Note: the PDK is modified. The flow below ran on ASAP7 with modified .lib files, in which the cells' delays, pin capacitances and power were randomly rescaled. The results are therefore not those of the original ASAP7. The other PDK files (.lef, .gds, wire RC) are unchanged.

File: src/rtl/mem_access_unit.sv
// Load/store sequencer: one RISC-V B/H/W access -> valid/ready word transaction with byte strobes.
// Optional abort on memory stall: define MEM_TIMEOUT_EN (limit set by TIMEOUT_CYCLES).
module mem_access_unit #(
    parameter int unsigned TIMEOUT_CYCLES = 64
) (
    input  logic        clk,
    input  logic        rst,
    input  logic        req,
    input  logic        we,
    input  logic [2:0]  funct3,
    input  logic [31:0] addr,
    input  logic [31:0] wdata,
    output logic        busy,
    output logic        done,
    output logic        err,
    output logic [31:0] ReadData,
    output logic        mem_valid,
    output logic        mem_we,
    output logic [31:0] mem_addr,
    output logic [3:0]  mem_wstrb,
    output logic [31:0] mem_wdata,
    input  logic [31:0] mem_rdata,
    input  logic        mem_ready
);

    typedef enum logic [1:0] {IDLE = 2'd0, ACCESS = 2'd1, RESP = 2'd2} state_t;

    state_t      state_q, state_d;
    logic        we_q, we_d;
    logic [2:0]  funct3_q, funct3_d;
    logic [31:0] addr_q, addr_d;
    logic [31:0] wdata_q, wdata_d;
    logic        err_q, err_d;
    logic [31:0] read_data_q, read_data_d;
    logic        timeout;

    function automatic logic access_illegal(input logic w, input logic [2:0] f3, input logic [1:0] a);
        logic bad;
        bad = (f3 == 3'b011) || (f3 == 3'b110) || (f3 == 3'b111);
        if (w && f3[2]) bad = 1'b1;
        if ((f3[1:0] == 2'b01) && a[0]) bad = 1'b1;
        if ((f3[1:0] == 2'b10) && (a != 2'b00)) bad = 1'b1;
        return bad;
    endfunction

    // funct3[2] selects zero-extension; the lane is shifted down to bit 0 first
    function automatic logic [31:0] load_extend(input logic [2:0] f3, input logic [1:0] a,
                                                input logic [31:0] rdata);
        logic [31:0] lane;
        logic        sgn;
        lane = rdata >> {a, 3'b000};
        case (f3[1:0])
            2'b00: begin
                sgn = lane[7] & ~f3[2];
                return {{24{sgn}}, lane[7:0]};
            end
            2'b01: begin
                sgn = lane[15] & ~f3[2];
                return {{16{sgn}}, lane[15:0]};
            end
            default: return rdata;
        endcase
    endfunction

    function automatic logic [3:0] store_strb(input logic [2:0] f3, input logic [1:0] a);
        case (f3[1:0])
            2'b00:   return 4'b0001 << a;
            2'b01:   return 4'b0011 << a;
            default: return 4'b1111;
        endcase
    endfunction

    function automatic logic [31:0] store_data(input logic [2:0] f3, input logic [31:0] wd);
        case (f3[1:0])
            2'b00:   return {4{wd[7:0]}};
            2'b01:   return {2{wd[15:0]}};
            default: return wd;
        endcase
    endfunction

`ifdef MEM_TIMEOUT_EN
    localparam int CNT_W = $clog2(TIMEOUT_CYCLES + 1);
    logic [CNT_W-1:0] cnt_q, cnt_d;

    // Counts ACCESS cycles; held at zero everywhere else so each access starts fresh
    always_comb begin
        cnt_d = '0;
        if (state_q == ACCESS) cnt_d = cnt_q + 1'b1;
    end

    always_ff @(posedge clk) begin
        if (!rst) cnt_q <= '0;
        else      cnt_q <= cnt_d;
    end

    assign timeout = (state_q == ACCESS) && !mem_ready && (cnt_q == CNT_W'(TIMEOUT_CYCLES - 1));
`else
    assign timeout = 1'b0;
`endif

    always_ff @(posedge clk) begin
        if (!rst) begin
            state_q     <= IDLE;
            err_q       <= 1'b0;
            read_data_q <= '0;
        end else begin
            state_q     <= state_d;
            err_q       <= err_d;
            read_data_q <= read_data_d;
        end
    end

    always_ff @(posedge clk) begin
        we_q     <= we_d;
        funct3_q <= funct3_d;
        addr_q   <= addr_d;
        wdata_q  <= wdata_d;
    end

    always_comb begin
        state_d = state_q;
        case (state_q)
            IDLE:    if (req) state_d = access_illegal(we, funct3, addr[1:0]) ? RESP : ACCESS;
            ACCESS:  if (mem_ready || timeout) state_d = RESP;
            RESP:    state_d = IDLE;
            default: state_d = IDLE;
        endcase
    end

    always_comb begin
        we_d        = we_q;
        funct3_d    = funct3_q;
        addr_d      = addr_q;
        wdata_d     = wdata_q;
        err_d       = err_q;
        read_data_d = read_data_q;
        if ((state_q == IDLE) && req) begin
            we_d     = we;
            funct3_d = funct3;
            addr_d   = addr;
            wdata_d  = wdata;
            err_d    = access_illegal(we, funct3, addr[1:0]);
        end
        if (timeout) err_d = 1'b1;
        if ((state_q == ACCESS) && mem_ready && !we_q)
            read_data_d = load_extend(funct3_q, addr_q[1:0], mem_rdata);
    end

    // Memory-side outputs are forced to zero outside ACCESS so nothing stale leaks out
    always_comb begin
        busy      = (state_q != IDLE);
        done      = (state_q == RESP);
        err       = (state_q == RESP) && err_q;
        mem_valid = 1'b0;
        mem_we    = 1'b0;
        mem_addr  = '0;
        mem_wstrb = '0;
        mem_wdata = '0;
        if (state_q == ACCESS) begin
            mem_valid = 1'b1;
            mem_we    = we_q;
            mem_addr  = {addr_q[31:2], 2'b00};
            if (we_q) begin
                mem_wstrb = store_strb(funct3_q, addr_q[1:0]);
                mem_wdata = store_data(funct3_q, wdata_q);
            end
        end
    end

    assign ReadData = read_data_q;

endmodule
File: config.mk
export PLATFORM = asap7
export DESIGN_NAME = mem_access_unit
export DESIGN_NICKNAME = d
export VERILOG_FILES = /design/src/rtl/mem_access_unit.sv
export SDC_FILE = /design/constraint.sdc
export NUM_CORES = 1
export LEC_CHECK = 0
export BC_NLDM_LIB_FILES = /design/modified/asap7sc7p5t_AO_RVT_FF_nldm_211120.lib /design/modified/asap7sc7p5t_INVBUF_RVT_FF_nldm_220122.lib /design/modified/asap7sc7p5t_OA_RVT_FF_nldm_211120.lib /design/modified/asap7sc7p5t_SIMPLE_RVT_FF_nldm_211120.lib /design/modified/asap7sc7p5t_SEQ_RVT_FF_nldm_220123.lib
export BUFFER_PORTS_ARGS = -buffer_cell BUFx4_ASAP7_75t_R
export CORE_UTILIZATION = 40
export CORNER = BC
export CTS_BUF_LIST = BUFx8_ASAP7_75t_R
export CTS_CLUSTER_SIZE = 28
export DETAILED_ROUTE_END_ITERATION = 7
export PLACE_DENSITY_LB_ADDON = 0.05
export SLEW_MARGIN = 20
export SYNTH_ARGS = -nofsm -noshare
export SYNTH_HDL_FRONTEND = slang
export SYNTH_SLANG_ARGS = --single-unit
File: constraint.sdc
# times in ps, capacitances in fF
create_clock -name clk -period 210 [get_ports clk]
set_input_delay 31.5 -clock clk [delete_from_list [all_inputs] [get_ports clk]]
set_output_delay 31.5 -clock clk [all_outputs]
set_load 2 [all_outputs]
File: asap7_excerpts/config.mk
# Excerpt of asap7/config.mk
# The design's config.mk overrides what is set with ?=.
export DONT_USE_CELLS          = *x1p*_ASAP7* *xp*_ASAP7*
export DONT_USE_CELLS          += SDF* ICG*
export MIN_ROUTING_LAYER       ?= M2
export MIN_CLK_ROUTING_LAYER   ?= M4
export MAX_ROUTING_LAYER       ?= M7
File: asap7_excerpts/tech.lef
# Excerpt of asap7/lef/asap7_tech_1x_201209.lef
LAYER M2
  TYPE ROUTING ;
  DIRECTION HORIZONTAL ;
  WIDTH 0.018 ;
  PITCH 0.045 0.036 ;
END M2
LAYER M3
  TYPE ROUTING ;
  DIRECTION VERTICAL ;
  PITCH 0.036 ;
  WIDTH 0.018 ;
END M3
LAYER M4
  TYPE ROUTING ;
  DIRECTION HORIZONTAL ;
  PITCH 0.048 ;
  WIDTH 0.024 ;
END M4
LAYER M5
  TYPE ROUTING ;
  DIRECTION VERTICAL ;
  PITCH 0.048 ;
  WIDTH 0.024 ;
END M5
LAYER M6
  TYPE ROUTING ;
  DIRECTION HORIZONTAL ;
  PITCH 0.064 ;
  WIDTH 0.032 ;
END M6
LAYER M7
  TYPE ROUTING ;
  DIRECTION VERTICAL ;
  PITCH 0.064 ;
  WIDTH 0.032 ;
  TYPE ROUTING ;
  DIRECTION VERTICAL ;
END M7
# Excerpt of asap7/lef/asap7sc7p5t_28_R_1x_220121a.lef
SITE asap7sc7p5t
  CLASS CORE ;
  SIZE 0.054 BY 0.270 ;
END asap7sc7p5t
File: asap7_excerpts/setRC.tcl
# Excerpt of asap7/setRC.tcl
# Resistance in kohm and capacitance in fF, per um of wire. Final timing uses extracted values instead.
set_layer_rc -layer M2 -resistance 4.62311E-02 -capacitance 1.84542E-01
set_layer_rc -layer M3 -resistance 3.63251E-02 -capacitance 1.53955E-01
set_layer_rc -layer M4 -resistance 2.03083E-02 -capacitance 1.89434E-01
set_layer_rc -layer M5 -resistance 1.93005E-02 -capacitance 1.71593E-01
set_layer_rc -layer M6 -resistance 1.18619E-02 -capacitance 1.76146E-01
set_layer_rc -layer M7 -resistance 1.25311E-02 -capacitance 1.47030E-01
set_wire_rc -signal -resistance 3.23151E-02 -capacitance 1.73323E-01
set_wire_rc -clock -resistance 5.13971E-02 -capacitance 1.44549E-01
File: asap7_excerpts/modified/cells.lib
/* modified .lib (not the original values) */
/* Excerpt of the modified library that the flow read. It holds, for a selection of cell families,
   the type with the most instances after synthesis of the first run. It also covers part of the
   worst setup path after synthesis of the first run. Delay tables are given for some arcs of that
   path, cut to the rows and columns near its slews and loads. Where several tables fit an arc's
   edges, the slowest sets its delay; tables that set no delay on this path are left out. Further
   tables are examples, with their first few index points only. Units and nominal conditions, the
   same in each file, are given once. Other cells, attributes and tables are omitted. */
/* /design/modified/asap7sc7p5t_AO_RVT_FF_nldm_211120.lib (modified) */
library (asap7sc7p5t_AO_RVT_FF_nldm_211120) {
  delay_model : table_lookup;
  capacitive_load_unit (1,ff);
  leakage_power_unit : "1pW";
  time_unit : "1ps";
  voltage_unit : "1V";
  nom_voltage : 0.77;
  lu_table_template (delay_template_7x7_x1) {
    variable_1 : input_net_transition;
    variable_2 : total_output_net_capacitance;
  }
  power_lut_template (power_template_7x7_x1) {
    variable_1 : input_transition_time;
    variable_2 : total_output_net_capacitance;
  }
  cell (AO21x1_ASAP7_75t_R) {
    area : 0.08748;
    leakage_power () {
      value : 85.2957;
    }
    pin (Y) {
      direction : output;
      function : "(A1 * A2) + (B)";
      timing () {
        related_pin : "A1";
        timing_sense : positive_unate;
        timing_type : combinational;
        cell_rise (delay_template_7x7_x1) {
          index_1 ("5, 10, 20");
          index_2 ("0.72, 1.44");
          values ( \
            "13.7822, 16.3247", \
            "14.7635, 17.3102", \
            "16.3883, 18.9815" \
          );
        }
      }
      internal_power () {
        related_pin : "B";
        when : "(!A1 * !A2)";
        rise_power (power_template_7x7_x1) {
          index_1 ("5, 10, 20");
          index_2 ("0.72, 1.44, 2.88");
          values ( \
            "0.105879, 0.11086, 0.115179", \
            "0.100795, 0.104893, 0.109364", \
            "0.097818, 0.101533, 0.106255" \
          );
        }
      }
    }
    pin (A1) {
      direction : input;
      capacitance : 0.818411;
    }
    pin (A2) {
      direction : input;
      capacitance : 0.837108;
    }
    pin (B) {
      direction : input;
      capacitance : 0.837491;
    }
  }
}
/* /design/modified/asap7sc7p5t_INVBUF_RVT_FF_nldm_220122.lib (modified) */
library (asap7sc7p5t_INVBUF_RVT_FF_nldm_211120) {
  lu_table_template (delay_template_7x7_x1) {
    variable_1 : input_net_transition;
    variable_2 : total_output_net_capacitance;
  }
  cell (BUFx2_ASAP7_75t_R) {
    area : 0.0729;
    leakage_power () {
      value : 74.8016;
    }
    pin (Y) {
      direction : output;
      function : "A";
      timing () {
        related_pin : "A";
        timing_sense : positive_unate;
        timing_type : combinational;
        cell_rise (delay_template_7x7_x1) {
          index_1 ("10, 20, 40");
          index_2 ("5.76, 11.52");
          values ( \
            "23.0719, 31.684", \
            "26.0777, 34.6885", \
            "30.2927, 38.9856" \
          );
        }
        cell_fall (delay_template_7x7_x1) {
          index_1 ("5, 10, 20");
          index_2 ("5.76, 11.52");
          values ( \
            "21.5573, 29.2629", \
            "23.3447, 31.048", \
            "26.8268, 34.4833" \
          );
        }
      }
    }
    pin (A) {
      direction : input;
      capacitance : 0.738614;
    }
  }
  cell (INVx1_ASAP7_75t_R) {
    area : 0.04374;
    leakage_power () {
      value : 35.2255;
    }
    pin (Y) {
      direction : output;
      function : "!A";
      timing () {
        related_pin : "A";
        timing_sense : negative_unate;
        timing_type : combinational;
        cell_rise (delay_template_7x7_x1) {
          index_1 ("10, 20, 40");
          index_2 ("0.72, 1.44, 2.88");
          values ( \
            "5.42272, 7.19338, 10.3223", \
            "7.1228, 9.47477, 13.1809", \
            "9.49773, 12.6167, 17.5814" \
          );
        }
      }
    }
    pin (A) {
      direction : input;
      capacitance : 0.765762;
    }
  }
}
/* /design/modified/asap7sc7p5t_OA_RVT_FF_nldm_211120.lib (modified) */
library (asap7sc7p5t_OA_RVT_FF_nldm_211120) {
  lu_table_template (delay_template_7x7_x1) {
    variable_1 : input_net_transition;
    variable_2 : total_output_net_capacitance;
  }
  cell (OA211x2_ASAP7_75t_R) {
    area : 0.11664;
    pin (Y) {
      direction : output;
      function : "(A1 * B * C) + (A2 * B * C)";
      timing () {
        related_pin : "C";
        timing_sense : positive_unate;
        timing_type : combinational;
        when : "(A1 * A2 * B)";
        cell_fall (delay_template_7x7_x1) {
          index_1 ("5, 10, 20");
          index_2 ("1.44, 2.88");
          values ( \
            "33.3868, 36.9592", \
            "35.2648, 38.8536", \
            "39.3001, 42.8949" \
          );
        }
      }
    }
    pin (A1) {
      direction : input;
      capacitance : 0.557401;
    }
    pin (A2) {
      direction : input;
      capacitance : 0.587532;
    }
    pin (B) {
      direction : input;
      capacitance : 0.450128;
    }
    pin (C) {
      direction : input;
      capacitance : 0.460679;
    }
  }
  cell (OA21x2_ASAP7_75t_R) {
    area : 0.10206;
    leakage_power () {
      value : 153.911;
    }
    pin (Y) {
      direction : output;
      function : "(A1 * B) + (A2 * B)";
    }
    pin (A1) {
      direction : input;
      capacitance : 0.636908;
    }
    pin (A2) {
      direction : input;
      capacitance : 0.667945;
    }
    pin (B) {
      direction : input;
      capacitance : 0.655411;
    }
  }
}
/* /design/modified/asap7sc7p5t_SIMPLE_RVT_FF_nldm_211120.lib (modified) */
library (asap7sc7p5t_SIMPLE_RVT_FF_nldm_250407) {
  lu_table_template (delay_template_7x7) {
    variable_1 : input_net_transition;
    variable_2 : total_output_net_capacitance;
  }
  power_lut_template (power_template_7x7) {
    variable_1 : input_transition_time;
    variable_2 : total_output_net_capacitance;
  }
  cell (AND2x2_ASAP7_75t_R) {
    area : 0.08748;
    cell_leakage_power : 67.6282;
    leakage_power () {
      value : 67.6282;
    }
    pin (Y) {
      direction : output;
      function : "(A * B)";
      timing () {
        related_pin : "A";
        timing_sense : positive_unate;
        timing_type : combinational;
        cell_rise (delay_template_7x7) {
          index_1 ("5, 10");
          index_2 ("1.44, 2.88");
          values ( \
            "11.7278, 13.736", \
            "12.5106, 14.5169" \
          );
        }
      }
    }
    pin (A) {
      direction : input;
      capacitance : 0.808704;
    }
    pin (B) {
      direction : input;
      capacitance : 0.825126;
    }
  }
  cell (NAND2x1_ASAP7_75t_R) {
    area : 0.08748;
    cell_leakage_power : 47.4648;
    leakage_power () {
      value : 47.4648;
    }
    pin (Y) {
      direction : output;
      function : "(!A) + (!B)";
      timing () {
        related_pin : "A";
        timing_sense : negative_unate;
        timing_type : combinational;
        cell_fall (delay_template_7x7) {
          index_1 ("10, 20, 40");
          index_2 ("0.72, 1.44, 2.88");
          values ( \
            "5.15611, 6.47166, 8.82114", \
            "6.02876, 7.54627, 10.228", \
            "7.06593, 8.99913, 12.231" \
          );
        }
      }
    }
    pin (A) {
      direction : input;
      capacitance : 1.4782;
    }
    pin (B) {
      direction : input;
      capacitance : 1.48035;
    }
  }
  cell (NOR2x1_ASAP7_75t_R) {
    area : 0.08748;
    cell_leakage_power : 55.9649;
    leakage_power () {
      value : 55.9649;
    }
    pin (Y) {
      direction : output;
      function : "(!A * !B)";
      timing () {
        related_pin : "A";
        timing_sense : negative_unate;
        timing_type : combinational;
        cell_rise (delay_template_7x7) {
          index_1 ("5, 10");
          index_2 ("0.72, 1.44, 2.88");
          values ( \
            "4.39324, 5.61638, 8.0087", \
            "5.18236, 6.44454, 8.84883" \
          );
        }
      }
      internal_power () {
        related_pin : "B";
        rise_power (power_template_7x7) {
          index_1 ("5, 10");
          index_2 ("0.72, 1.44");
          values ( \
            "0.378805, 0.387559", \
            "0.369072, 0.376332" \
          );
        }
      }
    }
    pin (A) {
      direction : input;
      capacitance : 1.44896;
    }
    pin (B) {
      direction : input;
      capacitance : 1.46857;
    }
  }
  cell (OR3x1_ASAP7_75t_R) {
    area : 0.08748;
    cell_leakage_power : 60.4296;
    leakage_power () {
      value : 60.4296;
    }
    pin (Y) {
      direction : output;
      function : "(A) + (B) + (C)";
      timing () {
        related_pin : "A";
        timing_sense : positive_unate;
        timing_type : combinational;
        cell_rise (delay_template_7x7) {
          index_1 ("5, 10, 20");
          index_2 ("0.72, 1.44");
          values ( \
            "7.08973, 8.56693", \
            "8.08846, 9.56753", \
            "9.45266, 10.953" \
          );
        }
      }
    }
    pin (A) {
      direction : input;
      capacitance : 0.745212;
    }
    pin (B) {
      direction : input;
      capacitance : 0.699033;
    }
    pin (C) {
      direction : input;
      capacitance : 0.736746;
    }
  }
  cell (TIELOx1_ASAP7_75t_R) {
    area : 0.04374;
    cell_leakage_power : 1.13366;
    leakage_power () {
      value : 1.13366;
    }
    pin (L) {
      direction : output;
      function : "0";
    }
  }
}
/* /design/modified/asap7sc7p5t_SEQ_RVT_FF_nldm_220123.lib (modified) */
library (asap7sc7p5t_SEQ_RVT_FF_nldm_220123) {
  lu_table_template (delay_template_7x7) {
    variable_1 : input_net_transition;
    variable_2 : total_output_net_capacitance;
  }
  power_lut_template (passive_power_template_7x1) {
    variable_1 : input_transition_time;
  }
  cell (DFFHQNx1_ASAP7_75t_R) {
    area : 0.2916;
    leakage_power () {
      value : 100.968;
    }
    pin (QN) {
      direction : output;
      function : "IQN";
      timing () {
        related_pin : "CLK";
        timing_sense : non_unate;
        timing_type : rising_edge;
        cell_fall (delay_template_7x7) {
          index_1 ("5, 10, 20");
          index_2 ("0.72, 1.44");
          values ( \
            "24.488, 27.1996", \
            "25.647, 28.361", \
            "27.7104, 30.4252" \
          );
        }
      }
    }
    pin (CLK) {
      direction : input;
      capacitance : 0.54811;
      internal_power () {
        when : "(!D * !QN)";
        fall_power (passive_power_template_7x1) {
          index_1 ("5, 10, 20");
          values ( \
            "0.715339, 0.709565, 0.704426" \
          );
        }
      }
    }
    pin (D) {
      direction : input;
      capacitance : 0.652417;
    }
    ff (IQN,IQNN) {
      clocked_on : "CLK";
      next_state : "!D";
    }
  }
}
# results with the modified .lib
* The excerpt's cells in the synthesized netlist of the first run
Cells by type:
- DFFHQNx1 | number 103, area 30.035 µm²
- AO21x1 | number 103, area 9.010 µm²
- NOR2x1 | number 99, area 8.661 µm²
- BUFx2 | number 52, area 3.791 µm²
- INVx1 | number 49, area 2.143 µm²
- OA21x2 | number 48, area 4.899 µm²
- OA211x2 | number 29, area 3.383 µm²
- AND2x2 | number 28, area 2.449 µm²
- NAND2x1 | number 19, area 1.662 µm²
- OR3x1 | number 18, area 1.575 µm²
- TIELOx1 | number 1, area 0.044 µm²
- other types (20) | number 80, area 9.652 µm²
- all cells | number 629, area 77.303 µm²

* Cell delays on the worst setup path before layout of the first run
No wires, ideal clock.
Start of the path: kind register to output, clock arrival at the launching flip-flop 0.0 ps
Arcs:
- DFFHQNx1 | arc CLK -> QN, edges rise -> fall, input slew 0.0 ps, fanout 1, load capacitance 0.74 fF, arc delay 23.4 ps, arrival at the output 23.4 ps
- BUFx2 | arc A -> Y, edges fall -> fall, input slew 9.9 ps, fanout 9, load capacitance 8.63 fF, arc delay 27.1 ps, arrival at the output 50.5 ps
- INVx1 | arc A -> Y, edges fall -> rise, input slew 26.9 ps, fanout 2, load capacitance 1.48 fF, arc delay 10.7 ps, arrival at the output 61.2 ps
- BUFx2 | arc A -> Y, edges rise -> rise, input slew 12.9 ps, fanout 10, load capacitance 7.18 fF, arc delay 26.1 ps, arrival at the output 87.3 ps
- BUFx2 | arc A -> Y, edges rise -> rise, input slew 26.9 ps, fanout 10, load capacitance 10.82 fF, arc delay 35.1 ps, arrival at the output 122.4 ps
- NAND2x1 | arc A -> Y, edges rise -> fall, input slew 38.9 ps, fanout 1, load capacitance 0.45 fF, arc delay 6.3 ps, arrival at the output 128.7 ps
- OA211x2 | arc C -> Y, edges fall -> fall, input slew 7.0 ps, fanout 1, load capacitance 2.00 fF, arc delay 35.5 ps, arrival at the output 164.2 ps
End of the path: data arrival time 164.2 ps, data required time 178.5 ps, slack 14.3 ps

# results with the modified .lib
==> run metrics, run 1 <==
Crit. Startpoint funct3_q[0]; I/O pin cnt 209; Initial DRC Count 180; library cells used by synthesis 31; Routed Antenna Nets 0; Syn Inst Count 629; crit-path cells BUFx6f -> OR2x2 -> OA211x2 -> AOI211x1 -> BUFx4f; # Max-Cap Violations 0; final period utilization 108.1%; setup ws final -16.99 ps; Design Power 2.107 mW; Die Span X 15.90 um; Worst EP arrival 195 ps; vias in the first global route 6,249; # rows 51; post-synthesis sequential area ratio 38.85%; mapped cell area 77.30 um^2; Synth top area share 38.85%; Worst setup EP type output port; GR Overflow Total 0; RSZ-0062 raised after global routing yes; H-tree depth 3; Initial Utilization 40.61%; Hold Slack 3.937 ps; share of cells above drive strength 1 46.63%; port bufs 206; Yosys warning total 1; Final setup viols 43; CP max-delay cell DFFHQNx2; CTS tree done; net count reported at finish 929; die area 252.8 um^2; fillers 1,062; WL final 2.030 mm; M3 Use GR 19.32%; syn_area_per_cell 0.1229 um^2; clock buffer count from CTS 9; largest net degree at the start of global routing 43; WL M2 717 um; worst-margin pin slew 73.54 ps; Avg WL per Cell 2.178 um; GRT M2 Usage 19.40%; number of diodes 0; Sw Share 35.81%; Logic pwr share 31.1%; Slew Viols, Final 0; final instance area 104.7 um^2; first-pass GRT wire length 3.084 mm; area grow syn2layout 35.48%; register area 30.08 um^2; critical path class reg -> out; Critical Path RT 179 ps; post-synth top area cell DFFHQNx1; GPL Wtd Cong 0.5733; Max clock buf depth 2; hpwl dp 1.536 mm; Fmax 4.405 GHz; status finished with violations; Peak VDD IR 5635 uV; CP peak stage delay 43 ps; busiest grt layer M2; Startpoint Class flip-flop; share of power burned in registers 45.2%; M4 Usage GRT 3.216%; drt pass-1 iters 6; worst skew pair latency 50 ps; clock power share 23.7%; Crit Path Max Fanout 7; headroom to the max-slew limit 77.02%; TritonCTS Sinks 103; core outline area 190.4 um^2; via/cell ratio 6.803; cts hold-fix bufs 0; flops & latches, synth 103; power per cell area 20,120 nW/um^2; Residual DRC 0; routed wl M3 976 um; leakage power 64.41 nW; DR WL M4 161 um; FF-to-FF Start state_q[1]; CTS Root Cell BUFx8; Hold Vio Cnt, Final 0; dominant cells by area after synthesis DFFHQNx1, AO21x1, NOR2x1; clock slew seen by the registers of the worst setup and hold paths 19 ps; dpl cell area 100.4 um^2; area of the multi-input gates 41.04 um^2; GRT Overall Usage 9.672%; Die H 15.90 um; failing checks setup timing; clock skew 2.699 ps; DR vias 6,340; Hold Crit Start addr[27]; Int Pwr 1.353 mW; sw power 0.7547 mW; worst hold path class in -> reg; Period minus WS final 227.0 ps
[power by group through the flow]
stage	sequential, mW	combinational [mW]	clock [mW]
floorplan	0.963	0.475	0
global placement	0.978	0.626	0
detailed placement	0.979	0.630	0
CTS	0.954	0.651	0.505
global route	0.958	0.681	0.528
finish	0.953	0.655	0.500
[synth_stat cells]
cell type and count:
AO22x1 9, OA211x2 29, OAI21x1 1, AND2x2 28
NOR2x1 99, DFFHQNx1 103, AND3x1 11, BUFx2 52
NAND2x2 1, INVx1 49, AND5x2 1, AO21x2 1
AO221x1 9, OR4x1 2, AND2x4 1, AO32x1 7
NAND2x1 19, OR3x1 18, BUFx6f 1, OR2x2 8
AO211x2 1, AO221x2 1, AND4x1 9, AOI21x1 3
AOI211x1 8, BUFx3 2, TIELOx1 1, OR4x2 1
AO21x1 103, OA21x2 48, INVx2 3
[cell type report]
| cell class | instances | area share, % |
|---|---|---|
| clock buffers | 9 | 1.504 |
| clock inverters | 7 | 0.5429 |
| inverters | 52 | 2.311 |
| multi-input cells | 418 | 39.19 |
| flip-flops and latches | 103 | 28.72 |
| well taps | 102 | 2.840 |
| tie cells | 2 | 0.08353 |
| repair buffers | 239 | 24.81 |
[final timing paths]
check,slack (ps),to,cells past startpoint
setup / recovery,-17,mem_wdata[25],5
hold / removal,4,addr_q[27],2
setup reg to reg,-1,ReadData[24],8
hold reg to reg,42,ReadData[6],2
[what timing repair did]
item,in CTS,in global routing
pin swaps,10,12
setup buffers,3,1
gates resized for setup,39,28
gates cloned,2,0
endpoints found under the setup margin,61,88
[layer usage]
metal | part of all wire (%) | up-vias
M3 | 48 | 375
M6 | 0 | 0
M2 | 35 | 3286
M7 | 0 | -
M4 | 7.9 | 150
M1 | - | 2529
M5 | 8.6 | 0
[critical path: cells and delay by family, from the launching register on]
kind                   cells  cell delay [ps]
buffers and inverters      2               40
AND/OR/NAND/NOR            1               11
flip-flops                 1               43
AO/OA/AOI/OAI              2               48
[layout by cell type, fill, tap and decap left out, types with 10 or more instances in the layout]
cell and n:
BUFx3 14, BUFx4f 15, INVx1 46, AO21x1 103
BUFx6f 24, OR3x1 17, NOR2x1 99, DFFHQNx1 100
AND2x2 27, BUFx4 182, OA21x2 48, OA211x2 29
AND3x1 10, NAND2x1 18
[state kept, by name (all words and copies together) (netlist names)]
register and flops:
we_q 1, state_q 2, funct3_q 3, wdata_q 32
err_q 1, ReadData 32, addr_q 32
[per-stage QoR]
step / worst slack (ps) / std cells / setup TNS [ps] / util (%)
after floorplan: 14.28 / 630 / 0 / -
after global placement: -0.3696 / 910 / -0.9673 / 52.72
after detailed placement: -6.465 / 910 / -61.31 / 52.72
after CTS: -17.88 / 931 / -415.6 / 54.56
after global routing: -23.55 / 932 / -733.7 / 55.02
final: -16.99 / 932 / -407.6 / 55.02
[cell families after synthesis]
group / share of synthesized area (%)
other: 0.05658
AND/OR/NAND/NOR: 23.07
AO/OA/AOI/OAI: 29.71
flip-flops: 38.85
buffers and inverters: 8.318
Power figures use the tool's default switching activity.
==> run 2, diff against run 1 <==
==> constraint.sdc (replaced) <==
# times in ps, capacitances in fF
create_clock -name clk -period 190 [get_ports clk]
set_input_delay 28.5 -clock clk [delete_from_list [all_inputs] [get_ports clk]]
set_output_delay 28.5 -clock clk [all_outputs]
set_load 2 [all_outputs]
# results with the modified .lib
==> run 2 against run 1 <==
The run still ends with setup timing unresolved; combinational power grew 21%; worst hold slack lost 1.8 ps; largest cell class unchanged; first-iteration DRC count shrank 13%; cell area grew 8.1%; register-to-register slack gained 2 ps; die area is the same; critical path type unchanged; critical path depth is the same; global-route usage grew 0.26 points; flip-flop and latch count is the same.
==> run metrics, run 2 (synthesis results as in run 1) <==
status finished with violations; failing checks setup timing; Startpoint Class flip-flop; GR Overflow Total 0; worst hold path class in -> reg; final period utilization 116.7%; Design Power 2.445 mW; setup TNS -1359 ps; WL final 2.116 mm; worst skew pair latency 50 ps; Util after Layout 59.48%; area grow syn2layout 46.47%; clock buffer count from CTS 9; hpwl dp 1.544 mm; headroom to the max-slew limit 76.38%; Routed Antenna Nets 0; crit-path cells BUFx6f -> OR2x2 -> OA211x2 -> AOI211x1 -> BUFx4f; CP max-delay cell DFFHQNx2; # Max-Cap Violations 0; final cell count without fillers 965; GPL Wtd Cong 0.5647; CP peak stage delay 40 ps; critical path class reg -> out; leakage power 73.96 nW; core outline area 190.4 um^2; vias in the first global route 6,263; die area 252.8 um^2; Final setup viols 68; Slew Viols, Final 0; Period minus WS final 221.7 ps; net count reported at finish 962; Critical Path RT 162 ps; setup ws final -31.69 ps; TritonCTS Sinks 103; most frequent cells in the layout BUFx4, AO21x1, DFFHQNx1; Max clock buf depth 2; worst-margin pin slew 75.58 ps; # rows 51; Avg WL per Cell 2.193 um; Crit Path Max Fanout 8; Worst EP arrival 193 ps; number of diodes 0; Peak VDD IR 6753 uV; power per cell area 21,590 nW/um^2; critical path's top delay family compound AO/OA/AOI/OAI gates; clock slew seen by the registers of the worst setup and hold paths 18 ps; Fmax 4.511 GHz; Initial DRC Count 156; DR vias 6,522; CTS tree done; Cells after DPL 917; clock skew 2.863 ps; Die Span X 15.90 um; Initial Utilization 40.61%; first-pass GRT wire length 3.158 mm; Die H 15.90 um; Hold Vio Cnt, Final 0; drt pass-1 iters 4; CTS Root Cell BUFx8; via/cell ratio 6.759; port bufs 206; Residual DRC 0; RSZ-0062 raised after global routing yes; H-tree depth 3; Hold Slack 2.130 ps; I/O pin cnt 209; CP bufs+invs 2; Worst setup EP type output port; commonest non-fill, non-tap cell in the layout BUFx4; largest net degree at the start of global routing 43; share of cells above drive strength 1 52.26%; GRT Overall Usage 9.930%
-- run 2: repair_timing --
action / in CTS / in global routing
hold buffers: 0 / 9
hold endpoints to repair: 0 / 9
cloned: 7 / 4
setup buffers: 8 / 6
pin swaps: 15 / 10
setup endpoints to repair: 67 / 100
resized for setup: 138 / 71
-- run 2: power breakdown --
part	switching, mW	internal (mW)
Combinational	0.416	0.378
Clock	0.333	0.247
Sequential	0.132	0.939
-- run 2: final timing paths --
path	from	endpoint	slack, ps	cells past startpoint
worst min-delay path	wdata[6]	wdata_q[6]	2	2
worst max register to register	state_q[1]	ReadData[23]	0.9	8
worst max-delay path	funct3_q[0]	mem_wdata[31]	-32	5
worst min register to register	ReadData[4]	ReadData[4]	42	2
-- run 2: worst reg2reg max path, delay by kind of cell (launching register included) --
family | cells | stage delay (ps)
buffers and inverters | 4 | 69
AO/OA/AOI/OAI | 2 | 40
AND/OR/NAND/NOR | 2 | 37
flip-flops | 1 | 37
-- run 2: through the flow --
step	setup WS (ps)	instance area, um^2
after global routing	-38.82	113.2
after CTS	-35.09	108.9
after detailed placement	9.507	101.6
after global placement	10.59	101.6
final	-31.69	113.2
after floorplan	-0.2656	77.38
-- run 2: area by class of cell --
cell class,instances,area (um^2)
Clock inverter,6,0.5395
Inverter,52,2.420
Tap cell,102,2.974
Multi-Input combinational cell,418,43.20
Tie cell,2,0.08748
Clock buffer,10,1.750
Sequential cell,103,30.12
Timing Repair Buffer,272,32.13
Fill cell,1040,77.13
-- run 2: metal layers --
layer	global-route usage, %	share of wire, %	routed length, um
M5	5.067	7.5	158
M4	2.994	8.1	171
M2	20.95	36	766
M7	0	0	0
M6	0	0	0
M3	19.64	48	1020
==> run 3, diff against run 2 <==
--- a/config.mk
+++ b/config.mk
@@ -7,7 +7,9 @@
 export LEC_CHECK = 0
 export BC_NLDM_LIB_FILES = /design/modified/asap7sc7p5t_AO_RVT_FF_nldm_211120.lib /design/modified/asap7sc7p5t_INVBUF_RVT_FF_nldm_220122.lib /design/modified/asap7sc7p5t_OA_RVT_FF_nldm_211120.lib /design/modified/asap7sc7p5t_SIMPLE_RVT_FF_nldm_211120.lib /design/modified/asap7sc7p5t_SEQ_RVT_FF_nldm_220123.lib
 export BUFFER_PORTS_ARGS = -buffer_cell BUFx4_ASAP7_75t_R
-export CORE_UTILIZATION = 40
+export CELL_PAD_IN_SITES_DETAIL_PLACEMENT = 0
+export CELL_PAD_IN_SITES_GLOBAL_PLACEMENT = 1
+export CORE_UTILIZATION = 36
 export CORNER = BC
 export CTS_BUF_LIST = BUFx8_ASAP7_75t_R
 export CTS_CLUSTER_SIZE = 28
# results with the modified .lib
==> run 3 against run 2 <==
The flow still finishes with violations (setup timing); utilization is 5.4 points lower; first-iteration DRC count is 15% lower; setup slack worse by 0.58 ps; count of clock-buffer cells in the layout is 1 lower; global-route usage is 0.68 points lower; critical path type unchanged; largest power group unchanged.
==> run metrics, run 3 (synthesis results as in run 1) <==
status finished with violations; failing checks setup timing; CP bufs+invs 4; commonest non-fill, non-tap cell in the layout BUFx4; CP peak stage delay 38 ps; Worst Hold Depth 2; die area 277.3 um^2; most used cell, CP INVx3; WL final 2.187 mm; drt pass-1 iters 4; Die H 16.65 um; area grow syn2layout 46.08%; Avg WL per Cell 2.264 um; hpwl dp 1.589 mm; worst skew pair latency 50 ps; number of diodes 0; RSZ-0062 raised after global routing yes; cell depth of the worst setup path 6; share of cells above drive strength 1 52.21%; cell count of the worst reg-to-reg path 9; net count reported at finish 960; I/O pin cnt 209; Die Span X 16.65 um; H-tree depth 3; critical path class reg -> out; Slew Viols, Final 0; power per cell area 21,160 nW/um^2; largest net degree at the start of global routing 43; via/cell ratio 6.718; final instance area 112.9 um^2; core outline area 208.6 um^2; Peak VDD IR 5918 uV; TritonCTS Sinks 103; Period minus WS final 222.3 ps; CP max-delay cell DFFHQNx2; critical path's top delay family buffers and inverters; most frequent cells in the layout BUFx4, AO21x1, DFFHQNx1; first-pass GRT wire length 3.283 mm; setup ws final -32.26 ps; # rows 53; vias in the first global route 6,345; Residual DRC 0; dpl cell area 101.4 um^2; DR vias 6,490; Critical Path RT 162 ps; GPL Wtd Cong 0.5673; clock slew seen by the registers of the worst setup and hold paths 19 ps; Startpoint Class flip-flop; clock buffer count from CTS 9; Initial DRC Count 133; crit-path cells INVx3 -> OR3x2 -> INVx3 -> BUFx6f -> OA211x2 -> BUFx4f; Routed Antenna Nets 0; Hold Vio Cnt, Final 0; port bufs 206; worst-margin pin slew 79.28 ps; CTS tree done; fillers 1,136; GR Overflow Total 0; Worst setup EP type output port; final period utilization 117.0%; Worst EP arrival 194 ps; Placement Setup Slack 5.681 ps; Final setup viols 93; headroom to the max-slew limit 75.23%; Max clock buf depth 2; Crit Path Max Fanout 7; clock skew 3.548 ps; Fmax 4.499 GHz; setup TNS -1973 ps; worst hold path class in -> reg; CTS Root Cell BUFx8; GRT Overall Usage 9.246%; leakage power 73.98 nW; Initial Utilization 37.05%; Design Power 2.390 mW; # Max-Cap Violations 0
==> run 3: cell count changes in the layout (fill, tap and decap cells not counted), moves of 3 or more <==
cell    previous run  this run
BUFx4f            23        20
BUFx6f            72        76
INVx3              2         5
INVx4              3         0
==> run 3: worst paths after layout <==
path / endpoint / startpoint / slack (ps)
hold reg to reg: ReadData[4] / ReadData[4] / 42
setup reg to reg: ReadData[23] / state_q[1] / -14
hold / removal: addr_q[4] / addr[4] / 2
setup / recovery: mem_wdata[23] / state_q[1] / -32
==> run 3: routing by layer <==
metal | GRT usage, % | part of all wire (%) | wire (um) | vias to the layer above
M5 | 4.888 | 7.5 | 163 | 0
M6 | 0 | 0 | 0 | 0
M4 | 3.756 | 8.4 | 184 | 141
M2 | 18.92 | 37 | 812 | 3412
M7 | 0 | 0 | 0 | -
M3 | 17.88 | 47 | 1026 | 347
M1 | - | - | - | 2590
==> run 3: worst reg2reg max path: stages, from the launching register on <==
cell      delay [ps]
DFFHQNx2          38
BUFx6f            18
NAND2x2           16
BUFx3             25
INVx3              7
AND3x4            21
BUFx3             18
BUFx6f            16
OA21x2            20
OA21x2            20
==> run 3: stage by stage <==
| step | util (%) | cells | hold WS [ps] |
|---|---|---|---|
| floorplan | - | 630 | 35.78 |
| global placement | 48.61 | 918 | 41.24 |
| detailed placement | 48.61 | 918 | 41.66 |
| CTS | 52.86 | 947 | 0.4134 |
| global route | 54.12 | 966 | 0.003365 |
| finish | 54.12 | 966 | 2.006 |
==> run 3: area by class of cell <==
type	count	area, um^2	share of cell area, %
inverters	52	2.420	2.143
well taps	106	3.091	2.737
repair buffers	270	31.89	28.24
clock inverters	6	0.4520	0.4003
tie cells	2	0.08748	0.07747
multi-input cells	418	43.32	38.36
flip-flops and latches	103	30.09	26.65
clock buffers	9	1.575	1.394
==> run 3: timing repair <==
item                                    in CTS  in global routing
hold buffers                                 0                  7
setup buffers                                9                  9
endpoints found under the hold margin        0                  7
pin swaps                                   10                  7
cloned                                       5                  3
resized for setup                          170                 29
endpoints found under the setup margin      67                 76
==> run 3: power breakdown <==
group	internal, mW	switching [mW]
Clock	0.221	0.314
Sequential	0.939	0.136
Combinational	0.366	0.414
